[src/rtl/nqcpu_pkg.sv]
// nqcpu_pkg: shared widths, NOP encoding, fetch entry layout and fetch FSM states
package nqcpu_pkg;
  localparam int WORD_W = 16;
  localparam logic [WORD_W-1:0] NOP_INSTR = 16'hF000;
  typedef struct packed {
    logic [WORD_W-1:0] pc;
    logic [WORD_W-1:0] instr;
  } fetch_entry_t;
  typedef enum logic {BOOT, RUN} fetch_state_t;
endpackage

[src/rtl/fetch_fifo.sv]
// fetch_fifo: shift-style FIFO of fetched words; entry 0 is the head register.
// Slots at or beyond the new occupancy are never rewritten, so an empty FIFO keeps the last head pc.
module fetch_fifo
  import nqcpu_pkg::*;
#(
  parameter int DEPTH = 2,
  parameter logic [WORD_W-1:0] RESET_PC = 16'h0000
) (
  input  logic clk,
  input  logic rst_n,
  input  logic push,
  input  logic pop,
  input  logic clear,
  input  fetch_entry_t data,
  output logic full,
  output logic empty,
  output logic [$clog2(DEPTH+1)-1:0] count,
  output fetch_entry_t head
);
  localparam int CW = $clog2(DEPTH + 1);
  fetch_entry_t ent_q [DEPTH];
  fetch_entry_t ent_d [DEPTH];
  logic [CW-1:0] cnt_d;
  logic [CW-1:0] base;
  logic do_pop;
  assign empty = count == '0;
  assign full = count == CW'(DEPTH);
  assign do_pop = pop && !empty;
  assign base = count - CW'(do_pop);
  assign head = '{pc: ent_q[0].pc, instr: empty ? NOP_INSTR : ent_q[0].instr};
  always_comb begin
    cnt_d = clear ? '0 : base + CW'(push);
    for (int i = 0; i < DEPTH; i++)
      ent_d[i] = CW'(i) >= cnt_d ? ent_q[i] :
                 (push && CW'(i) == base) ? data :
                 do_pop ? ent_q[(i + 1) % DEPTH] : ent_q[i];
  end
  always_ff @(posedge clk or negedge rst_n) begin
    if (!rst_n) begin
      count <= '0;
      for (int i = 0; i < DEPTH; i++) ent_q[i] <= '{pc: RESET_PC, instr: NOP_INSTR};
    end else begin
      count <= cnt_d;
      ent_q <= ent_d;
    end
  end
endmodule

[src/rtl/instr_fetch.sv]
// instr_fetch: fetch PC, credit-limited memory requests, response tagging and redirect flush.
// inflight + count never exceeds DEPTH, so a response always has a FIFO slot waiting for it.
module instr_fetch
  import nqcpu_pkg::*;
#(
  parameter logic [WORD_W-1:0] RESET_PC = 16'h0000,
  parameter int DEPTH = 2
) (
  input  logic clk,
  input  logic rst_n,
  output logic mem_req,
  output logic [WORD_W-1:0] mem_addr,
  input  logic mem_gnt,
  input  logic mem_rvalid,
  input  logic [WORD_W-1:0] mem_rdata,
  output logic [WORD_W-1:0] instr,
  output logic [WORD_W-1:0] instr_pc,
  output logic instr_valid,
  input  logic instr_ready,
  input  logic redirect,
  input  logic [WORD_W-1:0] redirect_pc
);
  localparam int CW = $clog2(DEPTH + 1);
  localparam logic [WORD_W-1:0] PC0 = {RESET_PC[WORD_W-1:1], 1'b0};
  fetch_state_t state, state_d;
  logic [WORD_W-1:0] fetch_pc, tag_pc, target;
  logic [CW-1:0] inflight, discard, count;
  logic [CW:0] used;
  logic empty, fifo_full_unused, pop, gnt, push;
  fetch_entry_t head, wdata;
  assign target = {redirect_pc[WORD_W-1:1], 1'b0};
  assign used = {1'b0, inflight} + {1'b0, count};
  assign instr_valid = !empty;
  assign pop = instr_valid && instr_ready;
  assign gnt = mem_req && mem_gnt;
  assign push = mem_rvalid && discard == '0 && !redirect;
  assign mem_addr = fetch_pc;
  assign wdata = '{pc: tag_pc, instr: mem_rdata};
  assign instr = head.instr;
  assign instr_pc = head.pc;
  always_comb begin
    state_d = RUN;
    mem_req = state == RUN && !redirect &&
              (used < (CW+1)'(DEPTH) || (used == (CW+1)'(DEPTH) && pop));
  end
  always_ff @(posedge clk or negedge rst_n) begin
    if (!rst_n) begin
      state <= BOOT;
      fetch_pc <= PC0;
      tag_pc <= PC0;
      inflight <= '0;
      discard <= '0;
    end else begin
      state <= state_d;
      inflight <= inflight + CW'(gnt) - CW'(mem_rvalid);
      if (redirect) begin
        discard <= inflight + CW'(gnt) - CW'(mem_rvalid);
        fetch_pc <= target;
        tag_pc <= target;
      end else begin
        if (gnt) fetch_pc <= fetch_pc + 16'd2;
        if (mem_rvalid && discard != '0) discard <= discard - CW'(1);
        if (push) tag_pc <= tag_pc + 16'd2;
      end
    end
  end
  fetch_fifo #(.DEPTH(DEPTH), .RESET_PC(PC0)) u_fifo (
    .clk(clk),
    .rst_n(rst_n),
    .push(push),
    .pop(pop),
    .clear(redirect),
    .data(wdata),
    .full(fifo_full_unused),
    .empty(empty),
    .count(count),
    .head(head)
  );
endmodule

[config.mk]
export PLATFORM = ihp-sg13g2
export DESIGN_NAME = instr_fetch
export DESIGN_NICKNAME = d
export VERILOG_FILES = /design/src/rtl/nqcpu_pkg.sv /design/src/rtl/fetch_fifo.sv /design/src/rtl/instr_fetch.sv
export SDC_FILE = /design/constraint.sdc
export NUM_CORES = 1
export LEC_CHECK = 0
export BUFFER_PORTS_ARGS = -buffer_cell sg13g2_buf_2
export CAP_MARGIN = 20
export CORE_ASPECT_RATIO = 0.7
export CORE_MARGIN = 22
export CORE_UTILIZATION = 58
export CTS_CLUSTER_SIZE = 8
export DETAILED_ROUTE_END_ITERATION = 10
export PLACE_DENSITY_LB_ADDON = 0.2
export SLEW_MARGIN = 20
export SYNTH_ARGS = -nofsm -noshare
export SYNTH_HDL_FRONTEND = slang
export SYNTH_SLANG_ARGS = --single-unit
[constraint.sdc]
create_clock -name clk -period 1.6 [get_ports clk]
set_clock_uncertainty 0.05 [all_clocks]
set_input_delay 0.16 -clock clk [delete_from_list [all_inputs] [get_ports clk]]
set_output_delay 0.16 -clock clk [all_outputs]
set_load 0.02 [all_outputs]
==> out/qor.txt, run 1 <==
worst min-delay path category: in -> reg
area grow syn2layout: 16.9%
post-route setup TNS: 0 ps
net count after synthesis: 520
Finish-stage setup viols: 0
CTS Buf Count: 17
CTS tree: built
post-synthesis sequential area ratio: 49.7%
Post-Syn Area per Cell: 20.6 um^2
total gr overflow: 0
Cells on Worst Hold Path: 3
final wirelength: 18.5 mm
overall global routing resource usage: 8.20%
Post-CTS Setup Inserts: 0
1st-iter DRT viols: 95
worst path required time: 1720 ps
Clock Latency Late Sink: 300 ps
ANT nets after route: 0
flops & latches, synth: 101
worst-path fanout max: 7
maximum clock path buffer count: 2
Slew @ Worst Pin: 321 ps
vias in the first global route: 4,268
worst path arrival time: 1610 ps
Setup crit start kind: flip-flop
max-fanout violation count: 1
max-slew violation count: 0
worst setup path category: reg -> reg
Post-synth top cells: mux2_1 (142), dfrbpq_1 (101), buf_1 (28), and2_1 (22)
Mapped Cells: 482
# Taps: 0
PD cells: 697 nW/um^2
Core ar.: 16,500 um^2
HP Start: redirect_pc[15]
Yosys top cell by area: dfrbpq_1
grt Metal2 use: 19.7%
f_max: 672 MHz
clock sinks: 101
die area: 30,800 um^2
layer with the highest usage: Metal2
crit share post-route: 93.0%
die extent in y: 154 um
end of the worst register-to-register path: u_fifo.head[17]$_DFFE_PN0P_
layout cell share with drive strength beyond 1: 20.0%
max-cap violations: 0
hold path endpoint: tag_pc[15]$_DFFE_PN0P_
Starting Density: 60.2%
Area contributors post-synth: dfrbpq_1 (50%), mux2_1 (26%), xnor2_1 (2.8%), buf_1 (2.0%), and2_1 (2.0%)
failing checks: max-fanout violations
most frequent cell after synthesis: mux2_1
number of warnings issued by yosys: 1
Vias: 3,828
fin crit period: 1490 ps
Core Rows: 28
status: complete, but fails checks
global-route wire length before repair: 29.1 mm
final hold violation count: 0
non-filler cells, final: 614
clk slew on worst S/H paths: 30 ps
Root Driver: buf_8
Metal4 GRT Util: 0.101%
dpl hpwl: 14.2 mm
Post-synth top flop: dfrbpq_1
I/O Pins: 88
diode count: 0
Vias/cell: 6.23
DRC viols: 0
RSZ-0062 raised after global routing: no
Distinct cells, synth: 36
Synth Cell Area: 9950 um^2
Slew HR: 87.2%
r2r setup slk: 110 ps
GR Util Metal3: 13.6%
CTS HTree Levels: 4
leakage dissipation: 393 nW
Worst Reg2Reg Path Length in Cells: 6
worst r2r src: discard[0]$_DFFE_PN0P_
Final #Nets: 643
port bufs: 85
Peak VDD IR: 5.95 mV
initial antenna violation count: 0
die extent in x: 201 um
pin count of the biggest net entering global routing: 17
WL/cell: 30.2 um
placed cells: 576
DR pass1 iterations: 4
Placer Congestion: 0.507
Synth top area share: 49.7%
CP Capture Type: flip-flop
==> routing by layer <==
layer / up-vias / routed length (um) / share of wire (%)
Metal3: 31 / 8310 / 45
Metal1: 2006 / - / -
Metal4: 0 / 193 / 1.0
Metal5: - / 0 / 0
Metal2: 1791 / 10000 / 54
==> critical path, cell delays in order, from the launching register on <==
cell      delay [ps]
dfrbpq_1         200
nand2b_2         170
nor2_2           180
nor2_1            80
nor3_2           230
buf_1            240
mux2_1           210
==> report_power, final <==
group | switching (mW) | total [mW] | internal [mW]
combinational | 0.624 | 1.41 | 0.789
sequential | 0.296 | 4.42 | 4.12
clock | 0.760 | 2.28 | 1.52
==> cell families after synthesis <==
group | share of synthesized area, %
muxes | 26.3
buffers and inverters | 5.78
AOI/OAI and AO/OA | 4.21
other | 0.146
xor gates and xnor gates | 3.79
DFF | 49.7
and+or+nand+nor | 10.0
==> timing repair <==
item | 4_1_cts | 5_1_grt
hold buffers | 9 | 1
hold endpoints to repair | 10 | 1
resized for setup | 0 | 1
setup endpoints to repair | 0 | 7
==> registers in the layout (all words and copies together) (netlist names) <==
name / count
u_fifo.ent_q: 48
state: 1
u_fifo.count: 2
u_fifo.head: 16
tag_pc: 15
inflight: 2
discard: 2
mem_addr: 15
==> placed cells by master, fill, tap and decap left out, drive strengths merged <==
| cell type | n |
|---|---|
| and3 | 2 |
| tiehi | 1 |
| a221oi | 1 |
| o21ai | 19 |
| dfrbpq | 101 |
| nand2b | 6 |
| nor3 | 5 |
| a21oi | 11 |
| nor4 | 2 |
| mux2 | 144 |
| tielo | 1 |
| nor2b | 4 |
| nand3 | 8 |
| and2 | 22 |
| xor2 | 7 |
| buf | 162 |
| inv | 22 |
| a21o | 4 |
| dlygate4sd3 | 10 |
| or2 | 1 |
| nand4 | 12 |
| nand2 | 20 |
| nand3b | 2 |
| a22oi | 7 |
| xnor2 | 19 |
| and4 | 6 |
| nor2 | 15 |
==> metrics by stage <==
| step | hold slack, ps | setup slack (ps) | power, mW | instance area [um^2] | util, % |
|---|---|---|---|---|---|
| floorplan | 207 | 359 | 5.45 | 9950 | - |
| global placement | 258 | 150 | 5.77 | 10700 | 64.5 |
| detailed placement | 261 | 88.3 | 5.84 | 10700 | 64.5 |
| CTS | 1.20 | 79.3 | 8.14 | 11600 | 70.3 |
| global route | 7.79 | 9.14 | 8.38 | 11600 | 70.5 |
| finish | 1.72 | 112 | 8.11 | 11600 | 70.5 |
==> cell type report <==
class / instances / area, um^2
Multi-Input combinational cell: 317 / 4410
Timing Repair Buffer: 155 / 1390
Clock inverter: 11 / 59.9
Clock buffer: 17 / 749
Tie cell: 2 / 14.5
Inverter: 11 / 59.9
Fill cell: 721 / 4880
Sequential cell: 101 / 4950
==> worst max path at each step <==
stage | start | end | slack, ps
6_report | discard[0]$_DFFE_PN0P_ | u_fifo.head[17]$_DFFE_PN0P_ | 110
5_1_grt | discard[0]$_DFFE_PN0P_ | u_fifo.head[21]$_DFFE_PN0P_ | 9
4_1_cts | discard[0]$_DFFE_PN0P_ | u_fifo.head[18]$_DFFE_PN0P_ | 80
3_5_place_dp | mem_rvalid | u_fifo.head[27]$_DFFE_PN0P_ | 90
3_3_place_gp | instr_ready | u_fifo.ent_q[17]$_DFFE_PN0P_ | 150
2_1_floorplan | tag_pc[3]$_DFFE_PN0P_ | tag_pc[14]$_DFFE_PN0P_ | 360
No activity file was read; power rests on OpenSTA's default activity.
==> run 2, diff against run 1 <==
- ABC_AREA: default -> 1
- BUFFER_PORTS_ARGS: -buffer_cell sg13g2_buf_2 -> -buffer_cell sg13g2_buf_1
==> run 2 against run 1 <==
Effect of this change: the run still ends with max-fanout violations unresolved; sequential share of layout area fell by 1.7 points; clock power about the same; sequential cell count stayed put; largest power group unchanged.
==> out/qor.txt, run 2 <==
die area: 30,900 um^2 (was 30,800 um^2)
clock sinks: 101 (unchanged)
WL/cell: 23.4 um (was 30.2 um)
I/O Pins: 88 (unchanged)
Placer Congestion: 0.511 (was 0.507)
Yosys top cell by area: dfrbpq_1 (unchanged)
# Taps: 0 (unchanged)
dpl hpwl: 14.9 mm (was 14.2 mm)
main combinational cell family by area after synthesis: simple AND/OR/NAND/NOR gates (was multiplexers)
global-route wire length before repair: 31.0 mm (was 29.1 mm)
post-synthesis xor/xnor area fraction: 2.33% (was 3.79%)
1st-iter DRT viols: 349 (was 95)
post-synthesis compound-gate area fraction: 17.8% (was 4.21%)
PD cells: 689 nW/um^2 (was 697 nW/um^2)
die extent in y: 154 um (about the same)
DR pass1 iterations: 5 (was 4)
hold_ws: 26.9 ps (was 1.72 ps)
hold path endpoint: tag_pc[6]$_DFFE_PN0P_ (was tag_pc[15]$_DFFE_PN0P_)
Finish-stage setup viols: 0 (unchanged)
cell area after layout: 12,200 um^2 (was 11,600 um^2)
layout cell share with drive strength beyond 1: 11.9% (was 20.0%)
grt Metal2 use: 21.7% (was 19.7%)
simple-gate share of the synthesized area: 19.5% (was 10.0%)
Post-synth top cells: nand2_1 (125), o21ai_1 (103), dfrbpq_1 (101), inv_1 (72), nor2_1 (71) (was mux2_1 (142), dfrbpq_1 (101), buf_1 (28), and2_1 (22))
end of the worst register-to-register path: u_fifo.ent_q[24]$_DFFE_PN0P_ (was u_fifo.head[17]$_DFFE_PN0P_)
pin count of the biggest net entering global routing: 17 (unchanged)
total gr overflow: 0 (unchanged)
Slew @ Worst Pin: 239 ps (was 321 ps)
fraction of synthesized area in multiplexers: 0% (was 26.3%)
Vias: 5,069 (was 3,828)
Mapped Cells: 684 (was 482)
max-slew violation count: 0 (unchanged)
Post-synth top flop: dfrbpq_1 (unchanged)
most frequent cells in the layout: buf_1 (159), nand2_1 (123), o21ai_1 (103) (was mux2_1 (142), dfrbpq_1 (101), buf_2 (97))
GR Util Metal3: 13.6% (about the same)
CTS Buf Count: 17 (unchanged)
final hold violation count: 0 (unchanged)
status: complete, but fails checks (unchanged)
initial antenna violation count: 0 (unchanged)
crit share post-route: 98.3% (was 93.0%)
f_max: 636 MHz (was 672 MHz)
most frequent cell after synthesis: nand2_1 (was mux2_1)
net count after synthesis: 722 (was 520)
worst setup path category: reg -> reg (unchanged)
Largest register FFs: 48 (unchanged)
Final #Nets: 894 (was 643)
r2r setup slk: 30 ps (was 110 ps)
Slew HR: 90.5% (was 87.2%)
clk slew on worst S/H paths: 30 ps (about the same)
Starting Density: 60.3% (was 60.2%)
max-cap violations: 0 (unchanged)
Clock Latency Late Sink: 300 ps (about the same)
worst r2r src: discard[1]$_DFFE_PN0P_ (was discard[0]$_DFFE_PN0P_)
CP Capture Type: flip-flop (unchanged)
Post-Syn Area per Cell: 14.6 um^2 (was 20.6 um^2)
HP Start: redirect_pc[6] (was redirect_pc[15])
overall global routing resource usage: 8.60% (was 8.20%)
worst path arrival time: 1690 ps (was 1610 ps)
fin crit period: 1570 ps (was 1490 ps)
ANT nets after route: 0 (unchanged)
Area contributors post-synth: dfrbpq_1 (50%), o21ai_1 (9.4%), nand2_1 (9.1%), a21oi_1 (5.8%), nor2_1 (5.2%) (was dfrbpq_1 (50%), mux2_1 (26%), xnor2_1 (2.8%), buf_1 (2.0%), and2_1 (2.0%))
Synth Cell Area: 9980 um^2 (was 9950 um^2)
Synth top area share: 49.6% (was 49.7%)
worst min-delay path category: in -> reg (unchanged)
final wirelength: 20.2 mm (was 18.5 mm)
post-synthesis sequential area ratio: 49.6% (was 49.7%)
diode count: 0 (unchanged)
failing checks: max-fanout violations (unchanged)
Worst Reg2Reg Path Length in Cells: 13 (was 6)
CTS HTree Levels: 4 (unchanged)
placed cells: 805 (was 576)
worst path required time: 1720 ps (about the same)
Setup crit start kind: flip-flop (unchanged)
Distinct cells, synth: 29 (was 36)
Vias/cell: 5.86 (was 6.23)
CTS tree: built (unchanged)
RSZ-0062 raised after global routing: yes (was no)
DRC viols: 0 (unchanged)
Placed Instance Area: 10,700 um^2 (about the same)
Top reg by flops: u_fifo.ent_q (unchanged)
Core ar.: 16,600 um^2 (was 16,500 um^2)
number of warnings issued by yosys: 1 (unchanged)
max-fanout violation count: 1 (unchanged)
flops & latches, synth: 101 (unchanged)
die extent in x: 201 um (about the same)
maximum clock path buffer count: 2 (unchanged)
Root Driver: buf_8 (unchanged)
leakage dissipation: 370 nW (was 393 nW)
worst-path fanout max: 6 (was 7)
vias in the first global route: 4,955 (was 4,268)
Metal4 GRT Util: 0% (was 0.101%)
Peak VDD IR: 8.23 mV (was 5.95 mV)
most common cell after layout, fill and taps aside: buf_1 (was mux2_1)
Cells on Worst Hold Path: 3 (unchanged)
port bufs: 85 (unchanged)
post-route setup TNS: 0 ps (unchanged)
Core Rows: 28 (unchanged)
non-filler cells, final: 865 (was 614)
area grow syn2layout: 21.8% (was 16.9%)
layer with the highest usage: Metal2 (unchanged)
run 2: cell types whose count changed after synthesis, moves of 9 or more:
cell / change
mux2_1: -142
nand2_1: +106
o21ai_1: +84
inv_1: +61
nor2_1: +58
a21oi_1: +54
and2_1: -21
nand3_1: +13
buf_2: -11
nand4_1: -9
run 2: metrics by stage:
step	power (mW)	util, %	setup slack, ps
after floorplan	5.53	-	78.1
after global placement	5.94	64.4	49.2
after detailed placement	6.01	64.4	-3.22
after CTS	8.32	69.5	-1.00
after global routing	8.71	73.4	-96.6
final	8.37	73.4	26.6
run 2: cells by family after synthesis:
family / count (synthesis)
AO/OA/AOI/OAI: 189
buffers and inverters: 130
AND/OR/NAND/NOR: 246
other: 2
flip-flops: 101
XOR/XNOR: 16
run 2: final cells by class:
class / instances / area [um^2]
Timing Repair Buffer: 208 / 1950
Multi-Input combinational cell: 451 / 4000
Clock buffer: 17 / 749
Clock inverter: 11 / 59.9
Inverter: 75 / 423
Sequential cell: 101 / 4960
Tie cell: 2 / 14.5
Fill cell: 728 / 4410
run 2: power breakdown:
part / internal, mW / switching (mW) / total (mW)
logic: 0.631 / 0.987 / 1.62
registers: 4.19 / 0.271 / 4.46
clock network: 1.52 / 0.768 / 2.29
run 2: layer usage:
layer   part of all wire [%]  wire, um  up-vias
Metal2                    54     10800     2282
Metal3                    43      8680      154
Metal4                   3.5       703        0
Metal5                     0         0        -
Metal1                     -         -     2633
run 2: critical path, cell delays in order, from the launching register on:
cell and delay [ps]:
dfrbpq_2 190, inv_4 30, nand3_1 160, nor2_2 140, nand2_2 80, nor2_2 90
inv_2 50, a21oi_2 100, inv_1 60, a21oi_2 130, buf_8 130, buf_4 110
nor2_1 50, a21oi_2 60
run 2: how the worst max path moves through the flow:
stage / cells past startpoint / end / startpoint
after global placement: 12 / u_fifo.ent_q[33]$_DFFE_PN0P_ / mem_rvalid
after global routing: 10 / tag_pc[14]$_DFFE_PN0P_ / tag_pc[1]$_DFFE_PN0P_
after floorplan: 10 / mem_addr[15]$_DFFE_PN0P_ / mem_addr[1]$_DFFE_PN0P_
after detailed placement: 12 / u_fifo.ent_q[11]$_DFFE_PN0P_ / instr_ready
after CTS: 13 / u_fifo.ent_q[24]$_DFFE_PN0P_ / discard[1]$_DFFE_PN0P_
final: 13 / u_fifo.ent_q[24]$_DFFE_PN0P_ / discard[1]$_DFFE_PN0P_
run 2: timing repair:
action	CTS	global route
hold buffers	2	0
gates resized for setup	3	87
setup buffers	0	30
setup endpoints to repair	10	75
hold endpoints to repair	3	0
pin swaps	1	13
==> run 3, diff against run 2 <==
- clock period: 1.6 -> 1.8 ns (I/O delays scaled with it)
==> run 3 against run 2 <==
Effect of this change: the run still ends with max-fanout violations unresolved; hold slack better by 1.3 ps; register-to-register slack better by 110 ps; die area stayed put; count of clock-buffer cells in the layout stayed put; sequential power is 11% lower; maximum frequency is 5.2% lower; cell count is 4.5% lower; core utilization is 4.4 points lower; combinational power is 16% lower; non-clock buffer count is 39 lower.
==> out/qor.txt, run 3 (synthesis results as in run 2) <==
status: complete, but fails checks (unchanged)
failing checks: max-fanout violations (unchanged)
final wirelength: 19.5 mm (was 20.2 mm)
final hold violation count: 0 (unchanged)
overall global routing resource usage: 8.76% (was 8.60%)
Starting Density: 60.3% (unchanged)
Overall Power: 7.33 mW (was 8.37 mW)
worst path arrival time: 1770 ps (was 1690 ps)
non-filler cells, final: 826 (was 865)
Finish-stage setup viols: 0 (unchanged)
Slew HR: 83.7% (was 90.5%)
placed cells: 793 (was 805)
Worst Reg2Reg Path Length in Cells: 12 (was 13)
CP Capture Type: flip-flop (unchanged)
maximum clock path buffer count: 2 (unchanged)
DR pass1 iterations: 4 (was 5)
Final #Nets: 855 (was 894)
ANT nets after route: 0 (unchanged)
Cells on Worst Hold Path: 3 (unchanged)
crit share post-route: 92.2% (was 98.3%)
end of the worst register-to-register path: u_fifo.ent_q[8]$_DFFE_PN0P_ (was u_fifo.ent_q[24]$_DFFE_PN0P_)
Layout Utilization: 69.0% (was 73.4%)
CP max stage cell: dfrbpq_1 (was dfrbpq_2)
CTS HTree Levels: 4 (unchanged)
I/O Pins: 88 (unchanged)
CTS tree: built (unchanged)
worst path required time: 1910 ps (was 1720 ps)
DRC viols: 0 (unchanged)
Largest register FFs: 48 (unchanged)
Vias: 4,917 (was 5,069)
vias in the first global route: 4,938 (was 4,955)
ordered list of cells on the worst path: inv_1 > nand3_1 > nand2b_1 > nand2_2 > nor2_2 > buf_1 > buf_2 > buf_1 > nand2_1 > o21ai_1 > nand2_1 > o21ai_1 (was inv_4 > nand3_1 > nor2_2 > nand2_2 > nor2_2 > inv_2 > a21oi_2 > inv_1 > a21oi_2 > buf_8 > buf_4 > nor2_1 > a21oi_2)
worst setup path category: reg -> reg (unchanged)
Vias/cell: 5.95 (was 5.86)
max-fanout violation count: 1 (unchanged)
pin count of the biggest net entering global routing: 17 (unchanged)
Setup crit start kind: flip-flop (unchanged)
worst min-delay path category: in -> reg (unchanged)
layout cell share with drive strength beyond 1: 6.66% (was 11.9%)
Slew @ Worst Pin: 409 ps (was 239 ps)
Placer Congestion: 0.511 (about the same)
initial antenna violation count: 0 (unchanged)
Peak VDD IR: 9.31 mV (was 8.23 mV)
Core ar.: 16,600 um^2 (unchanged)
most common cell after layout, fill and taps aside: buf_1 (unchanged)
die extent in y: 154 um (unchanged)
Crit path largest cell delay: 180 ps (was 190 ps)
clock sinks: 101 (unchanged)
post-route setup TNS: 0 ps (unchanged)
fin crit period: 1660 ps (was 1570 ps)
total gr overflow: 0 (unchanged)
leakage dissipation: 392 nW (was 370 nW)
Core Rows: 28 (unchanged)
1st-iter DRT viols: 335 (was 349)
port bufs: 85 (unchanged)
RSZ-0062 raised after global routing: no (was yes)
PD cells: 642 nW/um^2 (was 689 nW/um^2)
worst-path fanout max: 8 (was 6)
die area: 30,900 um^2 (unchanged)
diode count: 0 (unchanged)
Clock Latency Late Sink: 300 ps (about the same)
f_max: 603 MHz (was 636 MHz)
Top reg by flops: u_fifo.ent_q (unchanged)
most frequent cells in the layout: buf_1 (150), nand2_1 (125), o21ai_1 (103) (was buf_1 (159), nand2_1 (123), o21ai_1 (103))
# Taps: 0 (unchanged)
WL/cell: 23.6 um (was 23.4 um)
die extent in x: 201 um (unchanged)
global-route wire length before repair: 31.5 mm (was 31.0 mm)
worst r2r src: u_fifo.count[0]$_DFF_PN0_ (was discard[1]$_DFFE_PN0P_)
max-slew violation count: 0 (unchanged)
area grow syn2layout: 14.5% (was 21.8%)
r2r setup slk: 140 ps (was 30 ps)
dpl hpwl: 15.2 mm (was 14.9 mm)
hold path endpoint: tag_pc[7]$_DFFE_PN0P_ (was tag_pc[6]$_DFFE_PN0P_)
max-cap violations: 0 (unchanged)
CTS Buf Count: 17 (unchanged)
HP Start: redirect_pc[7] (was redirect_pc[6])
clk slew on worst S/H paths: 30 ps (about the same)
Root Driver: buf_8 (unchanged)
==> run 3: how the worst max path moves through the flow <==
stage                                          from  depth (start not counted)                     endpoint  slack, ps
after CTS                 u_fifo.count[0]$_DFF_PN0_                         12  u_fifo.ent_q[8]$_DFFE_PN0P_         90
after global routing      u_fifo.count[0]$_DFF_PN0_                         13  u_fifo.ent_q[6]$_DFFE_PN0P_          3
after detailed placement                   redirect                         11     mem_addr[14]$_DFFE_PN0P_         80
after global placement                  instr_ready                         13  u_fifo.ent_q[3]$_DFFE_PN0P_        180
final                     u_fifo.count[0]$_DFF_PN0_                         12  u_fifo.ent_q[8]$_DFFE_PN0P_        140
after floorplan             mem_addr[1]$_DFFE_PN0P_                         10     mem_addr[15]$_DFFE_PN0P_        280
==> run 3: area by class of cell <==
class                   count  area (um^2)
clock buffers              17          749
clock inverters            11         59.9
fillers                   796         5130
inverters                  75          414
multi-input cells         451         3960
flip-flops and latches    101         4950
tie cells                   2         14.5
repair buffers            169         1280
==> run 3: timing repair <==
item	CTS	global route
hold buffers	1	0
endpoints found under the setup margin	0	12
setup buffers	0	4
resized for setup	0	7
endpoints found under the hold margin	1	0
==> run 3: where the power goes <==
group          internal, mW  switching, mW
logic                 0.507          0.848
clock network          1.35          0.668
registers              3.72          0.242
total                  5.57           1.76
==> run 3: metal layers <==
metal,vias to the layer above,track usage (%),wire [um]
Metal1,2557,-,-
Metal2,2221,22.2,10400
Metal5,-,0,0
Metal4,0,0,583
Metal3,139,13.7,8510
==> run 3: stage by stage <==
step / setup slack [ps] / hold WS, ps / instance area (um^2)
floorplan: 278 / 222 / 9980
global placement: 183 / 235 / 10600
detailed placement: 81.8 / 238 / 10600
CTS: 94.2 / 9.93 / 11400
global route: 3.08 / 16.6 / 11400
finish: 140 / 28.2 / 11400
==> run 3: critical path, delay by kind of cell (launching register included) <==
kind / cells / cell delay, ps
AND/OR/NAND/NOR: 6 / 630
buffers and inverters: 4 / 540
flip-flops: 1 / 180
AO/OA/AOI/OAI: 2 / 120
